$ cat src/rtl/fsm_sync_sequencer_if.sv
// fsm_sync_sequencer_if: sync inputs, burst configuration and trigger/status outputs of the sequencer.
interface fsm_sync_sequencer_if #(
    parameter int N_CH   = 4,
    parameter int CNT_W  = 32,
    parameter int SHOT_W = 8
);
    logic                    start_signal;
    logic                    abort_signal;
    logic                    fg_signal;
    logic                    phase_signal;
    logic [SHOT_W-1:0]       n_shots;
    logic [N_CH*CNT_W-1:0]   ch_delay;
    logic [N_CH-1:0]         ch_enable;
    logic [N_CH-1:0]         output_trigger;
    logic                    busy;
    logic                    done_pulse;
    logic                    timeout_err;
    logic [2:0]              scenario_state;
    logic [CNT_W-1:0]        counter_out;
    logic [SHOT_W-1:0]       shot_out;

    modport master (
        output start_signal, abort_signal, fg_signal, phase_signal, n_shots, ch_delay, ch_enable,
        input  output_trigger, busy, done_pulse, timeout_err, scenario_state, counter_out, shot_out
    );

    modport slave (
        input  start_signal, abort_signal, fg_signal, phase_signal, n_shots, ch_delay, ch_enable,
        output output_trigger, busy, done_pulse, timeout_err, scenario_state, counter_out, shot_out
    );
endinterface

$ cat src/rtl/fsm_sync_sequencer.sv
// fsm_sync_sequencer: FG-armed, phase-locked multi-channel trigger burst sequencer.
// Define FSM_TIMEOUT_EN to bound the FG/phase waits and raise a sticky timeout_err.
module fsm_sync_sequencer #(
    parameter int N_CH        = 4,
    parameter int CNT_W       = 32,
    parameter int FG_DELAY    = 400000,
    parameter int TRIGGER_LEN = 100,
    parameter int SHOT_W      = 8,
    parameter int TIMEOUT     = 10000000
) (
    input logic                  clock,
    input logic                  reset,
    fsm_sync_sequencer_if.slave  bus
);
    localparam logic [2:0] IDLE       = 3'd0;
    localparam logic [2:0] WAIT_FG    = 3'd1;
    localparam logic [2:0] FG_DELAY_S = 3'd2;
    localparam logic [2:0] WAIT_PHASE = 3'd3;
    localparam logic [2:0] FIRE       = 3'd4;
    localparam logic [CNT_W:0]   TL_W    = (CNT_W+1)'(TRIGGER_LEN);
    localparam logic [CNT_W-1:0] FG_LAST = CNT_W'(FG_DELAY - 1);
    localparam logic [CNT_W-1:0] TO_LAST = CNT_W'(TIMEOUT - 1);
`ifdef FSM_TIMEOUT_EN
    localparam bit TO_EN = 1'b1;
`else
    localparam bit TO_EN = 1'b0;
`endif

    logic [2:0]            state_q, state_d;
    logic [CNT_W-1:0]      cnt_q, cnt_d;
    logic [SHOT_W-1:0]     shot_q, shot_d, nsh_q, nsh_d, shot_inc;
    logic [N_CH*CNT_W-1:0] dly_q, dly_d;
    logic [N_CH-1:0]       en_q, en_d, trig_q, trig_d, win;
    logic                  done_q, done_d, terr_q, terr_d;
    logic [1:0]            st_h_q, ab_h_q, fg_h_q, ph_h_q;
    logic                  start_e, abort_e, fg_e, phase_e;
    logic [CNT_W-1:0]      max_dly;
    logic [CNT_W:0]        win_end;

    assign start_e  = st_h_q == 2'b01;
    assign abort_e  = ab_h_q == 2'b01;
    assign fg_e     = fg_h_q == 2'b01;
    assign phase_e  = ph_h_q == 2'b01;
    assign shot_inc = shot_q + 1'b1;

    // Burst window spans the latest enabled channel; an all-disabled burst still lasts TRIGGER_LEN.
    always_comb begin
        max_dly = '0;
        win     = '0;
        for (int k = 0; k < N_CH; k++) begin
            if (en_q[k] && dly_q[k*CNT_W +: CNT_W] > max_dly) max_dly = dly_q[k*CNT_W +: CNT_W];
            win[k] = en_q[k] && cnt_q >= dly_q[k*CNT_W +: CNT_W]
                     && {1'b0, cnt_q} < {1'b0, dly_q[k*CNT_W +: CNT_W]} + TL_W;
        end
        win_end = {1'b0, max_dly} + TL_W;
    end

    always_comb begin
        state_d = state_q;
        cnt_d   = cnt_q;
        shot_d  = shot_q;
        nsh_d   = nsh_q;
        dly_d   = dly_q;
        en_d    = en_q;
        trig_d  = '0;
        done_d  = 1'b0;
        terr_d  = terr_q;
        case (state_q)
            IDLE: begin
                cnt_d = '0;
                if (start_e) begin
                    state_d = WAIT_FG;
                    nsh_d   = bus.n_shots == '0 ? SHOT_W'(1) : bus.n_shots;
                    dly_d   = bus.ch_delay;
                    en_d    = bus.ch_enable;
                    terr_d  = 1'b0;
                    shot_d  = '0;
                end
            end
            WAIT_FG: begin
                state_d = fg_e ? FG_DELAY_S : WAIT_FG;
                cnt_d   = fg_e ? '0 : (TO_EN ? cnt_q + 1'b1 : cnt_q);
            end
            FG_DELAY_S: begin
                state_d = cnt_q == FG_LAST ? WAIT_PHASE : FG_DELAY_S;
                cnt_d   = cnt_q == FG_LAST ? '0 : cnt_q + 1'b1;
            end
            WAIT_PHASE: begin
                state_d = phase_e ? FIRE : WAIT_PHASE;
                cnt_d   = phase_e ? '0 : (TO_EN ? cnt_q + 1'b1 : cnt_q);
            end
            FIRE: begin
                trig_d = win;
                cnt_d  = cnt_q + 1'b1;
                if ({1'b0, cnt_q} == win_end - 1'b1) begin
                    shot_d  = shot_inc;
                    cnt_d   = '0;
                    state_d = shot_inc >= nsh_q ? IDLE : WAIT_PHASE;
                    done_d  = shot_inc >= nsh_q;
                end
            end
            default: begin
                state_d = IDLE;
                cnt_d   = '0;
            end
        endcase
        if (TO_EN && (state_q == WAIT_FG || state_q == WAIT_PHASE) && cnt_q == TO_LAST) begin
            state_d = IDLE;
            cnt_d   = '0;
            terr_d  = 1'b1;
        end
        if (abort_e && state_q != IDLE) begin
            state_d = IDLE;
            cnt_d   = '0;
            trig_d  = '0;
            done_d  = 1'b0;
            terr_d  = terr_q;
        end
    end

    always_ff @(posedge clock) begin
        if (!reset) begin
            state_q <= IDLE;
            cnt_q   <= '0;
            shot_q  <= '0;
            nsh_q   <= '0;
            dly_q   <= '0;
            en_q    <= '0;
            trig_q  <= '0;
            done_q  <= 1'b0;
            terr_q  <= 1'b0;
            st_h_q  <= 2'b11;
            ab_h_q  <= 2'b11;
            fg_h_q  <= 2'b11;
            ph_h_q  <= 2'b11;
        end else begin
            state_q <= state_d;
            cnt_q   <= cnt_d;
            shot_q  <= shot_d;
            nsh_q   <= nsh_d;
            dly_q   <= dly_d;
            en_q    <= en_d;
            trig_q  <= trig_d;
            done_q  <= done_d;
            terr_q  <= terr_d;
            st_h_q  <= {st_h_q[0], bus.start_signal};
            ab_h_q  <= {ab_h_q[0], bus.abort_signal};
            fg_h_q  <= {fg_h_q[0], bus.fg_signal};
            ph_h_q  <= {ph_h_q[0], bus.phase_signal};
        end
    end

    assign bus.output_trigger = trig_q;
    assign bus.busy           = state_q != IDLE;
    assign bus.done_pulse     = done_q;
    assign bus.timeout_err    = terr_q;
    assign bus.scenario_state = state_q;
    assign bus.counter_out    = cnt_q;
    assign bus.shot_out       = shot_q;
endmodule

$ cat src/flat_wrapper.sv
// flat-port wrapper written by rule: the top's interface ports become plain ports
module fsm_sync_sequencer_flat 
#(
    parameter int N_CH        = 4,
    parameter int CNT_W       = 32,
    parameter int FG_DELAY    = 400000,
    parameter int TRIGGER_LEN = 100,
    parameter int SHOT_W      = 8,
    parameter int TIMEOUT     = 10000000
)
  (clock, reset, bus_start_signal, bus_abort_signal, bus_fg_signal, bus_phase_signal, bus_n_shots, bus_ch_delay, bus_ch_enable, bus_output_trigger, bus_busy, bus_done_pulse, bus_timeout_err, bus_scenario_state, bus_counter_out, bus_shot_out);
  fsm_sync_sequencer_if #(.N_CH(N_CH), .CNT_W(CNT_W), .SHOT_W(SHOT_W)) bus_i ();
  input logic clock;
  input logic reset;
  input wire logic [$bits(bus_i.start_signal)-1:0] bus_start_signal;
  input wire logic [$bits(bus_i.abort_signal)-1:0] bus_abort_signal;
  input wire logic [$bits(bus_i.fg_signal)-1:0] bus_fg_signal;
  input wire logic [$bits(bus_i.phase_signal)-1:0] bus_phase_signal;
  input wire logic [$bits(bus_i.n_shots)-1:0] bus_n_shots;
  input wire logic [$bits(bus_i.ch_delay)-1:0] bus_ch_delay;
  input wire logic [$bits(bus_i.ch_enable)-1:0] bus_ch_enable;
  output wire logic [$bits(bus_i.output_trigger)-1:0] bus_output_trigger;
  output wire logic [$bits(bus_i.busy)-1:0] bus_busy;
  output wire logic [$bits(bus_i.done_pulse)-1:0] bus_done_pulse;
  output wire logic [$bits(bus_i.timeout_err)-1:0] bus_timeout_err;
  output wire logic [$bits(bus_i.scenario_state)-1:0] bus_scenario_state;
  output wire logic [$bits(bus_i.counter_out)-1:0] bus_counter_out;
  output wire logic [$bits(bus_i.shot_out)-1:0] bus_shot_out;
  assign bus_i.start_signal = bus_start_signal;
  assign bus_i.abort_signal = bus_abort_signal;
  assign bus_i.fg_signal = bus_fg_signal;
  assign bus_i.phase_signal = bus_phase_signal;
  assign bus_i.n_shots = bus_n_shots;
  assign bus_i.ch_delay = bus_ch_delay;
  assign bus_i.ch_enable = bus_ch_enable;
  assign bus_output_trigger = bus_i.output_trigger;
  assign bus_busy = bus_i.busy;
  assign bus_done_pulse = bus_i.done_pulse;
  assign bus_timeout_err = bus_i.timeout_err;
  assign bus_scenario_state = bus_i.scenario_state;
  assign bus_counter_out = bus_i.counter_out;
  assign bus_shot_out = bus_i.shot_out;
  fsm_sync_sequencer #(.N_CH(N_CH), .CNT_W(CNT_W), .FG_DELAY(FG_DELAY), .TRIGGER_LEN(TRIGGER_LEN), .SHOT_W(SHOT_W), .TIMEOUT(TIMEOUT)) u_core (.clock(clock), .reset(reset), .bus(bus_i));
endmodule
$ cat config.mk
export PLATFORM = ihp-sg13g2
export DESIGN_NAME = fsm_sync_sequencer_flat
export DESIGN_NICKNAME = d
export VERILOG_FILES = /design/src/rtl/fsm_sync_sequencer_if.sv /design/src/rtl/fsm_sync_sequencer.sv /design/src/flat_wrapper.sv
export SDC_FILE = /design/constraint.sdc
export NUM_CORES = 1
export LEC_CHECK = 0
export BUFFER_PORTS_ARGS = -buffer_cell sg13g2_buf_4
export CAP_MARGIN = 20
export CORE_ASPECT_RATIO = 0.6
export CORE_MARGIN = 25
export CORE_UTILIZATION = 60
export DETAILED_ROUTE_END_ITERATION = 6
export PLACE_DENSITY = 0.85
export SLEW_MARGIN = 0
export SYNTH_ARGS = -nofsm -noshare
export SYNTH_HDL_FRONTEND = slang
export SYNTH_SLANG_ARGS = --single-unit
$ cat constraint.sdc
create_clock -name clock -period 6.7 [get_ports clock]
set_input_delay 0.67 -clock clock [delete_from_list [all_inputs] [get_ports clock]]
set_output_delay 0.67 -clock clock [all_outputs]
set_load 0.1 [all_outputs]
* Word level (Yosys, flattened, before mapping) *
Cells that the tools add are included.

word-level totals
  flip-flop bits (word level) = 196
  input bits = 146
  word-level logic and storage cells = 94

operators by class
  add/sub/neg operators = 8
  order comparisons = 13
  equal/unequal tests = 14
  muxes and demuxes = 20
  bitwise logic cells = 3
  reductions and logical operators = 24

operators by type and width
  kind                                                  count
  2-to-1 mux 32 bit                                     8
  adder 32 x 7 -> 33 bit (second input constant)        5
  less-than comparator 32 x 33 -> 1 bit                 4
  greater-or-equal comparator 32 bit                    4
  one-hot mux 32 bit (4 select lines)                   1
  > comparator 32 bit                                   3
  == test 32 x 33 -> 1 bit                              1
  subtractor 33 x 1 -> 33 bit (second input constant)   1
  adder 32 x 1 -> 32 bit (second input constant)        1
  == test 32 x 19 -> 1 bit (second input constant)      1
  > comparator 32 x 1 -> 1 bit (second input constant)  1
  2-to-1 mux 8 bit                                      3
  one-hot mux 8 bit (2 select lines)                    1
  one-hot mux 3 bit (5 select lines)                    1
  logical AND 1 bit                                     13
  2-to-1 mux 3 bit                                      3
  adder 8 x 1 -> 8 bit (second input constant)          1
  == test 2 x 1 -> 1 bit (second input constant)        4
  greater-or-equal comparator 8 bit                     1
  zero test 8 bit                                       1
  != test 2 x 1 -> 1 bit (second input constant)        4
  == test 3 x 2 -> 1 bit (second input constant)        2
  AND reduction 2 bit                                   3
  2-to-1 mux 2 bit                                      2
  other kinds (11)                                      13

* Longest topological paths before layout *
Gate-level depths: netlist (run 1).

  word-level depth = 17
  gate-level depth with buffers = 47
  depth with buffers taken out = 27

* Worst setup path before layout (run 1) *
OpenSTA, ideal clock, no wires.

  kind = register to register
  start = register u_core.dly_q[7]
  end = register u_core.state_q[1] (netlist: u_core.bus.scenario_state[1])
  setup time = 0.116 ns
  data arrival time = 4.891 ns
  data required time = 6.584 ns
  path slack = 1.693 ns
  stages on the path, launching flop included = 41
  buffers on the path = 13
  period minus slack after synthesis = 5.007 ns
  path through = dfrbpq_1 buf_8 nor4_2 and4_1 a21o_2 buf_8 mux2_2 and2_1 a221oi_1 nand2b_1 buf_8 a21o_2 buf_8 buf_16 and4_1 nor4_2 nand4_1 nor4_2 [5 not listed] buf_8 mux2_1 nand3_1 nor4_1 nand3_1 buf_1 nor3_1 xnor2_1 and2_1 or4_1 nor3_1 and4_1 nand4_1 o21ai_1 buf_2 buf_8 buf_16 and2_1

between the ends
  longest elaborated chain between the ends = 17

RTL lines
  what                                       line                       text
  start: declaration                         fsm_sync_sequencer.sv:32   logic [N_CH*CNT_W-1:0] dly_q, dly_d;
  start signal: assignment                   fsm_sync_sequencer.sv:141  dly_q <= dly_d;
  > comparator 32 x 1 -> 1 bit               fsm_sync_sequencer.sv:51   if (en_q[k] && dly_q[k*CNT_W +: CNT_W] > max_dly) max_dly = dly_q[k*CNT_W +: CNT_W];
  logical AND 1 bit                          fsm_sync_sequencer.sv:51
  2-to-1 mux 32 bit *                        fsm_sync_sequencer.sv:51
  > comparator 32 bit                        fsm_sync_sequencer.sv:51
  logical AND 1 bit                          fsm_sync_sequencer.sv:51
  2-to-1 mux 32 bit *                        fsm_sync_sequencer.sv:51
  > comparator 32 bit                        fsm_sync_sequencer.sv:51
  logical AND 1 bit                          fsm_sync_sequencer.sv:51
  2-to-1 mux 32 bit *                        fsm_sync_sequencer.sv:51
  > comparator 32 bit                        fsm_sync_sequencer.sv:51
  logical AND 1 bit                          fsm_sync_sequencer.sv:51
  2-to-1 mux 32 bit *                        fsm_sync_sequencer.sv:51
  adder 32 x 7 -> 33 bit *                   fsm_sync_sequencer.sv:55   win_end = {1'b0, max_dly} + TL_W;
  subtractor 33 x 1 -> 33 bit *              fsm_sync_sequencer.sv:95   if ({1'b0, cnt_q} == win_end - 1'b1) begin
  == test 32 x 33 -> 1 bit *                 fsm_sync_sequencer.sv:95
  != test 2 x 1 -> 1 bit (no source line) *  n/a
  AND reduction 2 bit (no source line) *     n/a
  end signal: assignment                     fsm_sync_sequencer.sv:137  state_q <= state_d;
  end: declaration                           fsm_sync_sequencer.sv:29   logic [2:0] state_q, state_d;

Every way passes the cells marked *; elsewhere a longest branch is shown, timed or not.
A chain may end at the register's enable or synchronous reset.

* Final worst setup path (run 1) *
  start = register u_core.en_q[0]
  end = register u_core.cnt_q[8] (netlist: u_core.bus.counter_out[8])

between the ends
  longest elaborated chain between the ends = 16

RTL lines
  what                                   line                       text
  start: declaration                     fsm_sync_sequencer.sv:33   logic [N_CH-1:0] en_q, en_d, trig_q, trig_d, win;
  start signal: assignment               fsm_sync_sequencer.sv:142  en_q <= en_d;
  logical AND 1 bit *                    fsm_sync_sequencer.sv:51
  2-to-1 mux 32 bit *                    fsm_sync_sequencer.sv:51
  > comparator 32 bit                    fsm_sync_sequencer.sv:51
  logical AND 1 bit                      fsm_sync_sequencer.sv:51
  2-to-1 mux 32 bit *                    fsm_sync_sequencer.sv:51
  > comparator 32 bit                    fsm_sync_sequencer.sv:51
  logical AND 1 bit                      fsm_sync_sequencer.sv:51
  2-to-1 mux 32 bit *                    fsm_sync_sequencer.sv:51
  > comparator 32 bit                    fsm_sync_sequencer.sv:51
  logical AND 1 bit                      fsm_sync_sequencer.sv:51
  2-to-1 mux 32 bit *                    fsm_sync_sequencer.sv:51
  adder 32 x 7 -> 33 bit *               fsm_sync_sequencer.sv:55
  subtractor 33 x 1 -> 33 bit *          fsm_sync_sequencer.sv:95
  == test 32 x 33 -> 1 bit *             fsm_sync_sequencer.sv:95
  2-to-1 mux 32 bit *                    fsm_sync_sequencer.sv:95
  one-hot mux 32 bit (4 select lines) *  fsm_sync_sequencer.sv:68   case (state_q)
  end signal: assignment                 fsm_sync_sequencer.sv:138  cnt_q <= cnt_d;
  end: declaration                       fsm_sync_sequencer.sv:30   logic [CNT_W-1:0] cnt_q, cnt_d;

Marked as above.

==> reports/results.txt, run 1 <==
Area leader, netlist = dfrbpq_1
Worst slew margin = 75.2%
Number of global-route vias before repair = 28,795
Gate count after technology mapping = 3,856
Fin. max-slew vios = 0
Status = finished, violations left
Worst R2R Setup Slack = 100 ps
Starting DRT DRC Count = 3,090
Clock transition at path regs = 20 ps
Power after layout = 3.76 mW
Slowest Stage Delay on Critical Path = 310 ps
Worst clock skew = 10.0 ps
Cells on worst reg2reg path = 40
Max_cap viols = 0
Gpl congestion = 0.656
Final Hold Viols = 0
Hold_sp = u_core.st_h_q[0]
Num ports = 196
Unrepaired setup endpoints after global routing = no
Largest net degree at the start of global routing = 17
FF-to-FF Start = u_core.en_q[0]
Layout cell share with drive strength beyond 1 = 7.32%
Top-area cell type share of the netlist area = 21.4%
Well-tap cell count = 0
Fmax = 152 MHz
Min Clock Period, post-route = 6600 ps
Failing checks = max-fanout violations
First-pass DRT Iterations = 6
Clock sinks = 196
Commonest cells in the netlist = 461 x nand2_1, 455 x o21ai_1, 359 x nor2_1
Area contributors post-synth = dfrbpq_1 21%, o21ai_1 9.2%, nand2_1 7.5%
Die height = 262 um
Port buffer count = 194
Max-fanout violation count = 1
Core footprint = 0.0731 sq mm
Root buffer cell = buf_16
Post-DP HPWL = 114 mm
Depth of the CTS H-tree = 5
Final setup margin = 101 ps
CP arrival = 6770 ps
Avg Inst Size Synth = 11.6 sq um
Clock Latency Late Sink = 310 ps
Routed WL = 139 mm
Wirelength per Cell = 32.8 um
Syn. warnings = 1
Max IR drop VDD = 0.00427 V
Synthesis-to-layout area growth = 11.7%
Worst path slowest cell = dfrbpq_1
Netlist cell types = 43
Die span in x = 403 um
Post-synthesis sequential area ratio = 21.4%
Initial Utilization = 61.2%
Number of routed nets with antenna violations = 0
Startpoint Class = flop
Flops & latches, synth = 196
CP Capture Type = flop
CP Class = reg -> reg
PwrDens = 75.2 mW/mm^2
GRT Resource Usage Total = 16.6%
Crit Reg-Reg Endpoint = u_core.bus.counter_out[8]
Placed Cells = 4,185
Critical path peak fanout = 8
Main synth FF type = dfrbpq_1
Ant diodes = 0
Most frequent cell after synthesis = nand2_1
First-pass GRT wire length = 205 mm
Synthesized area = 0.0448 sq mm
CTS Buf Count = 49
Final Net Count = 4,391
Row cnt = 55
WP data required = 6870 ps
Hold EP = u_core.st_h_q[1]
Die area = 0.105 sq mm
Period utilisation layout = 98.5%
Initial antenna violation count = 0
Worst-margin pin slew = 622 ps
Most frequent CP cell = buf_1
Vias/cell = 7.18
CTS tree = done
Drt drc = 0
Final cell count without fillers = 4,247
DP Worst Slack = -21.6 ps
Clock Path Buffers = 3
Grt ovf = 0
Worst hold stages = 1
Final setup fails = 0
Hold slack = 274 ps
Worst hold path type = reg -> reg
Via count = 30,490
Static Leak = 1730 nW
## timing repair
action | in CTS | in global routing
endpoints found under the setup margin | 13 | 44
setup buffers | 2 | 7
pin swaps | 2 | 6
resized for setup | 0 | 14
hold buffers | 0 | 0
## routing by layer
layer,track usage (%),up-vias,wire (um),part of all wire [%]
Metal2,32.6,13604,51600,37
Metal5,1.86,-,6190,4.4
Metal3,30.7,2475,68100,49
Metal4,0.980,398,13300,9.5
Metal1,-,14013,-,-
## report_power, final
group          total, mW  switching, mW  internal (mW)
Combinational      0.588          0.361          0.226
Sequential          1.65         0.0301           1.62
Clock               1.53          0.464           1.06
Total               3.76          0.855           2.90
## cells in the final DEF, fill, tap and decap left out, types with 20 or more instances in the layout
master and instances:
nand2_1 461, o21ai_1 455, buf_1 387, nor2_1 359, a21oi_1 306, buf_4 201
tiehi 196, dfrbpq_1 194, and2_1 181, inv_1 171, nand3_1 155, xnor2_1 123
mux2_1 121, nor3_1 119, a221oi_1 119, a22oi_1 111, nand2b_1 84, a21o_1 71
nor4_1 61, nor2b_1 57, nand4_1 50, buf_16 49, and3_1 31, or2_1 30
nand3b_1 25, and4_1 23, buf_2 21, xor2_1 20
## metrics by stage
step / instance area (sq um) / TNS (ps) / utilization, %
after floorplan: 46200 / 0 / -
after global placement: 47700 / 0 / 65.2
after detailed placement: 47700 / -70.5 / 65.2
after CTS: 49900 / 0 / 68.3
after global routing: 50000 / 0 / 68.4
final: 50000 / 0 / 68.4
## worst max path at each step
stage	cells after the start	end	startpoint
3_3_place_gp	37	u_core.bus.counter_out[13]	u_core.dly_q[19]
5_1_grt	39	u_core.bus.counter_out[1]	u_core.dly_q[21]
6_report	40	u_core.bus.counter_out[8]	u_core.en_q[0]
2_1_floorplan	40	u_core.bus.scenario_state[1]	u_core.dly_q[7]
3_5_place_dp	37	u_core.bus.counter_out[8]	u_core.dly_q[19]
4_1_cts	37	u_core.bus.counter_out[8]	u_core.dly_q[21]
## critical path: cells and delay by family (launching register included)
| family | cells | cell delay, ps |
|---|---|---|
| and+or+nand+nor | 13 | 1970 |
| AOI/OAI and AO/OA | 10 | 1340 |
| muxes | 3 | 620 |
| DFF | 1 | 310 |
| buffers and inverters | 13 | 2070 |
| xor gates and xnor gates | 1 | 120 |
## layout make-up
type / count / area, sq um
Multi-Input combinational cell: 3021 / 29900
Fill cell: 3758 / 23100
Sequential cell: 196 / 9610
Timing Repair Buffer: 611 / 5960
Clock buffer: 49 / 2220
Tie cell: 197 / 1430
Inverter: 169 / 924
Clock inverter: 4 / 21.8
## kinds of logic (layout without fill, tap and decap cells)
group	count (synthesis)	in the layout	synth area share, %
xor+xnor	143	143	4.64
simple gates	1679	1679	32.5
mux	125	125	5.20
buf+inv	637	833	11.8
other cells	2	197	0.0324
compound gates	1074	1074	24.3
flops	196	196	21.4
## state kept, by name, indices dropped and copies added, names as in the netlist, 3 cells and up
| register | count |
|---|---|
| u_core.bus.shot_out | 8 |
| u_core.bus.output_trigger | 4 |
| u_core.bus.counter_out | 32 |
| u_core.en_q | 4 |
| u_core.bus.scenario_state | 3 |
| u_core.dly_q | 128 |
| u_core.nsh_q | 8 |
(Power assumes the default switching activity.)
==> run 2, diff against run 1 <==
--- a/config.mk
+++ b/config.mk
@@ -7,9 +7,10 @@
 export LEC_CHECK = 0
 export BUFFER_PORTS_ARGS = -buffer_cell sg13g2_buf_4
 export CAP_MARGIN = 20
-export CORE_ASPECT_RATIO = 0.6
+export CORE_ASPECT_RATIO = 1.4
 export CORE_MARGIN = 25
 export CORE_UTILIZATION = 60
+export CTS_CLUSTER_SIZE = 7
 export DETAILED_ROUTE_END_ITERATION = 6
 export PLACE_DENSITY = 0.85
 export SLEW_MARGIN = 0
==> run 2 against run 1 <==
  * The run still ends with max-fanout violations unresolved
  * Routed wire length shrank 5.7%
  * Clock-buffer cell count unchanged
  * Sequential cell count unchanged
  * Final area barely moved
  * Cell count hardly changed
  * Via count down 1.0%
  * Total power shrank 0.20%
  * Die area decreased by 0.48%
  * Global-route usage decreased by 0.79 points
  * Clock power about the same
  * Worst setup slack better by 99 ps
  * Largest power group unchanged
==> reports/results.txt, run 2 (same netlist as run 1, synthesis figures left out) <==
Status = finished, violations left
Failing checks = max-fanout violations
Die span in x = 281 um
DRT Metal2 WL = 54.9 mm
GRT Resource Usage Total = 15.8%
Final cell count without fillers = 4,246
Drt drc = 0
Final core utilization = 67.6%
Slowest Stage Delay on Critical Path = 290 ps
Most frequent CP cell = a221oi_1
Grt ovf = 0
Fin. max-slew vios = 0
Root buffer cell = buf_16
Starting DRT DRC Count = 3,372
Largest net degree at the start of global routing = 17
Initial Utilization = 60.5%
Die height = 373 um
Vias/cell = 7.11
Routed WL = 131 mm
Period utilisation layout = 97.0%
Metal3 wire len = 54.9 mm
Metal4 wire len = 20.7 mm
Worst clock skew = 14.7 ps
CTS tree = done
Final Net Count = 4,390
Max IR drop VDD = 0.00219 V
Number of routed nets with antenna violations = 0
Static Leak = 1760 nW
Post-DP HPWL = 106 mm
CP arrival = 6670 ps
CP Class = reg -> reg
Row cnt = 85
Depth of the CTS H-tree = 5
Final setup fails = 0
Initial antenna violation count = 0
CP Capture Type = flop
WP data required = 6870 ps
Well-tap cell count = 0
Worst-margin pin slew = 604 ps
Layout cell share with drive strength beyond 1 = 7.35%
Core footprint = 0.0740 sq mm
Num ports = 196
Via count = 30,182
First-pass DRT Iterations = 5
CTS Buf Count = 49
Most frequent cells in the layout = 460 x nand2_1, 455 x o21ai_1, 387 x buf_1
First-pass GRT wire length = 194 mm
Clock Path Buffers = 3
Startpoint Class = flop
Worst path slowest cell = nor4_1
Hold slack = 291 ps
Clock sinks = 196
Placed Cells = 4,176
Worst hold path type = reg -> reg
Clock transition at path regs = 30 ps
Number of global-route vias before repair = 27,140
Largest register FFs = 128
Ant diodes = 0
Gpl congestion = 0.630
Clock Latency Late Sink = 310 ps
DP Worst Slack = -46.1 ps
PwrDens = 75.0 mW/mm^2
Critical path peak fanout = 8
Fmax = 154 MHz
Die area = 0.105 sq mm
Top reg by flops = u_core.dly_q
Worst slew margin = 75.9%
Synthesis-to-layout area growth = 11.8%
Wirelength per Cell = 30.9 um
Port buffer count = 194
Max-fanout violation count = 1
Commonest non-fill, non-tap cell in the layout = nand2_1
Min Clock Period, post-route = 6500 ps
Final Hold Viols = 0
Max_cap viols = 0
Final setup margin = 200 ps
-- run 2: cell count changes in the layout (fill, tap and decap cells not counted), sizes merged --
cell and change:
buf -1
-- run 2: power by group --
part	switching [mW]	internal, mW
logic	0.349	0.229
registers	0.0288	1.62
clock network	0.468	1.06
-- run 2: cell type report --
| type | instances | area, sq um |
|---|---|---|
| tie cells | 197 | 1430 |
| clock buffers | 49 | 2220 |
| inverters | 169 | 924 |
| repair buffers | 610 | 5970 |
| clock inverters | 4 | 21.8 |
| fillers | 3926 | 24000 |
| multi-input cells | 3021 | 29900 |
| flip-flops and latches | 196 | 9600 |
-- run 2: final timing paths --
kind | depth (start not counted) | startpoint | slack [ps] | end
worst min-delay path | 2 | u_core.en_q[2] | 290 | u_core.bus.output_trigger[2]
worst max register to register | 35 | u_core.dly_q[21] | 200 | u_core.bus.shot_out[1]
worst min register to register | 2 | u_core.en_q[2] | 290 | u_core.bus.output_trigger[2]
worst max-delay path | 35 | u_core.dly_q[21] | 200 | u_core.bus.shot_out[1]
-- run 2: routing by layer --
metal   vias to the layer above  part of all wire (%)  track usage [%]
Metal1                    14013                     -                -
Metal3                     2432                    42             23.5
Metal5                        -                  0.58           0.0259
Metal4                      140                    16             3.55
Metal2                    13597                    42             37.9
-- run 2: critical path: cells and delay by family, from the launching register on --
| kind | cells | cell delay [ps] |
|---|---|---|
| AND/OR/NAND/NOR | 11 | 2280 |
| AO/OA/AOI/OAI | 13 | 2080 |
| XOR/XNOR | 1 | 80 |
| buffers and inverters | 8 | 1260 |
| multiplexers | 2 | 410 |
| flip-flops | 1 | 240 |
-- run 2: repair_timing --
| action | 4_1_cts | 5_1_grt |
|---|---|---|
| resized for setup | 0 | 17 |
| endpoints found under the setup margin | 20 | 44 |
| pin swaps | 5 | 9 |
| hold buffers | 0 | 0 |
| setup buffers | 2 | 15 |
-- run 2: stage by stage --
step | TNS [ps] | instance area, sq um | total power [mW]
after global placement | 0 | 47600 | 2.19
after CTS | 0 | 49900 | 3.71
after floorplan | 0 | 46200 | 2.05
after global routing | -212 | 50100 | 3.84
after detailed placement | -213 | 47600 | 2.19
final | 0 | 50100 | 3.75
==> run 3, diff against run 2 <==
==> constraint.sdc (replaced) <==
create_clock -name clock -period 7 [get_ports clock]
set_input_delay 0.7 -clock clock [delete_from_list [all_inputs] [get_ports clock]]
set_output_delay 0.7 -clock clock [all_outputs]
set_load 0.1 [all_outputs]
==> run 3 against run 2 <==
  * The run still ends with max-fanout violations unresolved
  * Critical path depth is 4 higher
  * Maximum frequency is 5.1% lower
  * Die area stayed put
  * Non-clock buffer count is 30 lower
  * Combinational power is 7.3% lower
  * First-iteration DRC count is 2.2% lower
  * Clock power is 5% lower
  * Global-route usage hardly changed
  * Worst hold slack worse by 1.3 ps
  * Largest power group unchanged
  * Highest routed layer unchanged
==> reports/results.txt, run 3 (same netlist as run 1, synthesis figures left out) <==
Seq. cell area = 0.00960 sq mm
CTS Buf Count = 49
Cells on worst reg2reg path = 39
Grt ovf = 0
PwrDens = 71.8 mW/mm^2
Largest net degree at the start of global routing = 17
Failing checks = max-fanout violations
Clock sinks = 196
Core footprint = 0.0740 sq mm
Worst-margin pin slew = 572 ps
Number of routed nets with antenna violations = 0
Crit Reg-Reg Endpoint = u_core.bus.counter_out[26]
CP Capture Type = flop
Hold EP = u_core.ph_h_q[1]
Largest register FFs = 128
Placed Cells = 4,155
Worst path slowest cell = nor4_2
Starting DRT DRC Count = 3,299
First-pass DRT Iterations = 6
Hold_sp = u_core.ph_h_q[0]
CP Launch Point = u_core.dly_q[20]
Root buffer cell = buf_16
Period utilisation layout = 97.8%
Max_cap viols = 0
Worst slew margin = 77.2%
CTS tree = done
Die span in x = 281 um
Commonest non-fill, non-tap cell in the layout = nand2_1
Depth of the CTS H-tree = 5
FF-to-FF Start = u_core.dly_q[20]
Port buffer count = 194
Most frequent CP cell = buf_1
Fmax = 146 MHz
GRT Resource Usage Total = 15.8%
DRT Metal2 WL = 54.8 mm
Min Clock Period, post-route = 6850 ps
Area of the multi-input gates = 0.0299 sq mm
Gpl congestion = 0.620
Worst hold path type = reg -> reg
Vias/cell = 7.13
Wirelength per Cell = 31.0 um
Clock transition at path regs = 30 ps
Row cnt = 85
First-pass GRT wire length = 195 mm
Via count = 30,054
Initial Utilization = 60.5%
Synthesis-to-layout area growth = 11.1%
Critical path peak fanout = 8
Final Net Count = 4,360
CP arrival = 7030 ps
Well-tap cell count = 0
Clock Latency Late Sink = 310 ps
Worst clock skew = 24.7 ps
Routed WL = 131 mm
Worst R2R Setup Slack = 150 ps
Final cell count without fillers = 4,216
CP Class = reg -> reg
Most frequent cells in the layout = 461 x nand2_1, 455 x o21ai_1, 368 x buf_1
Initial antenna violation count = 0
Metal3 wire len = 54.5 mm
Die height = 373 um
Layout cell share with drive strength beyond 1 = 7.02%
Post-layout instance area = 0.0498 sq mm
FILL cells = 3,976
Fin. max-slew vios = 0
Final setup fails = 0
Post-DP HPWL = 105 mm
Final Hold Viols = 0
Status = finished, violations left
Worst hold stages = 1
Clock Path Buffers = 3
Cell Area, Placed = 0.0474 sq mm
Max IR drop VDD = 0.00550 V
Ant diodes = 0
Drt drc = 0
Top reg by flops = u_core.dly_q
Max-fanout violation count = 1
Slowest Stage Delay on Critical Path = 330 ps
Die area = 0.105 sq mm
Static Leak = 1760 nW
WP data required = 7180 ps
Number of global-route vias before repair = 27,187
Startpoint Class = flop
Metal4 wire len = 20.7 mm
Num ports = 196
[run 3: routing by layer]
metal	vias up	GRT usage [%]	part of all wire (%)
Metal1	13957	-	-
Metal2	13487	38.6	42
Metal3	2503	23.4	42
Metal4	107	3.18	16
Metal5	-	0	0.44
[run 3: worst max-delay path, delay by kind of cell, from the launching register on]
| family | cells | cell delay, ps |
|---|---|---|
| AOI/OAI and AO/OA | 11 | 1450 |
| muxes | 2 | 410 |
| DFF | 1 | 210 |
| buffers and inverters | 13 | 2070 |
| and+or+nand+nor | 13 | 2570 |
[run 3: cell type report]
type                       instances  area share, %
timing repair buffer             580           11.4
multi-input combinational       3021           60.0
tie                              197           2.87
inverter                         169           1.86
clock buffer                      49           4.47
clock inverter                     4         0.0438
sequential                       196           19.3
[run 3: repair_timing]
action / 4_1_cts / 5_1_grt
hold buffers: 0 / 0
resized for setup: 0 / 6
setup buffers: 0 / 8
endpoints found under the setup margin: 0 / 44
[run 3: stage by stage]
| stage | hold slack [ps] | setup slack, ps | setup TNS [ps] | total power, mW | utilization, % |
|---|---|---|---|---|---|
| 2_1_floorplan | 256 | 1990 | 0 | 1.96 | - |
| 3_3_place_gp | 270 | 362 | 0 | 2.09 | 64.1 |
| 3_5_place_dp | 278 | 162 | 0 | 2.10 | 64.1 |
| 4_1_cts | 289 | 104 | 0 | 3.55 | 67.1 |
| 5_1_grt | 305 | -52.0 | -427 | 3.66 | 67.2 |
| 6_report | 289 | 151 | 0 | 3.57 | 67.2 |
[run 3: report_power, final]
group	internal (mW)	total, mW	switching, mW
clock network	1.02	1.46	0.442
logic	0.209	0.536	0.326
registers	1.55	1.58	0.0282
total	2.77	3.57	0.796
[run 3: worst max path at each step]
| stage | end | depth (start not counted) |
|---|---|---|
| final | u_core.bus.counter_out[26] | 39 |
| after global routing | u_core.bus.counter_out[26] | 39 |
| after CTS | u_core.bus.counter_out[5] | 36 |
| after detailed placement | u_core.bus.counter_out[26] | 36 |
| after global placement | u_core.bus.counter_out[26] | 36 |
| after floorplan | u_core.bus.scenario_state[1] | 40 |
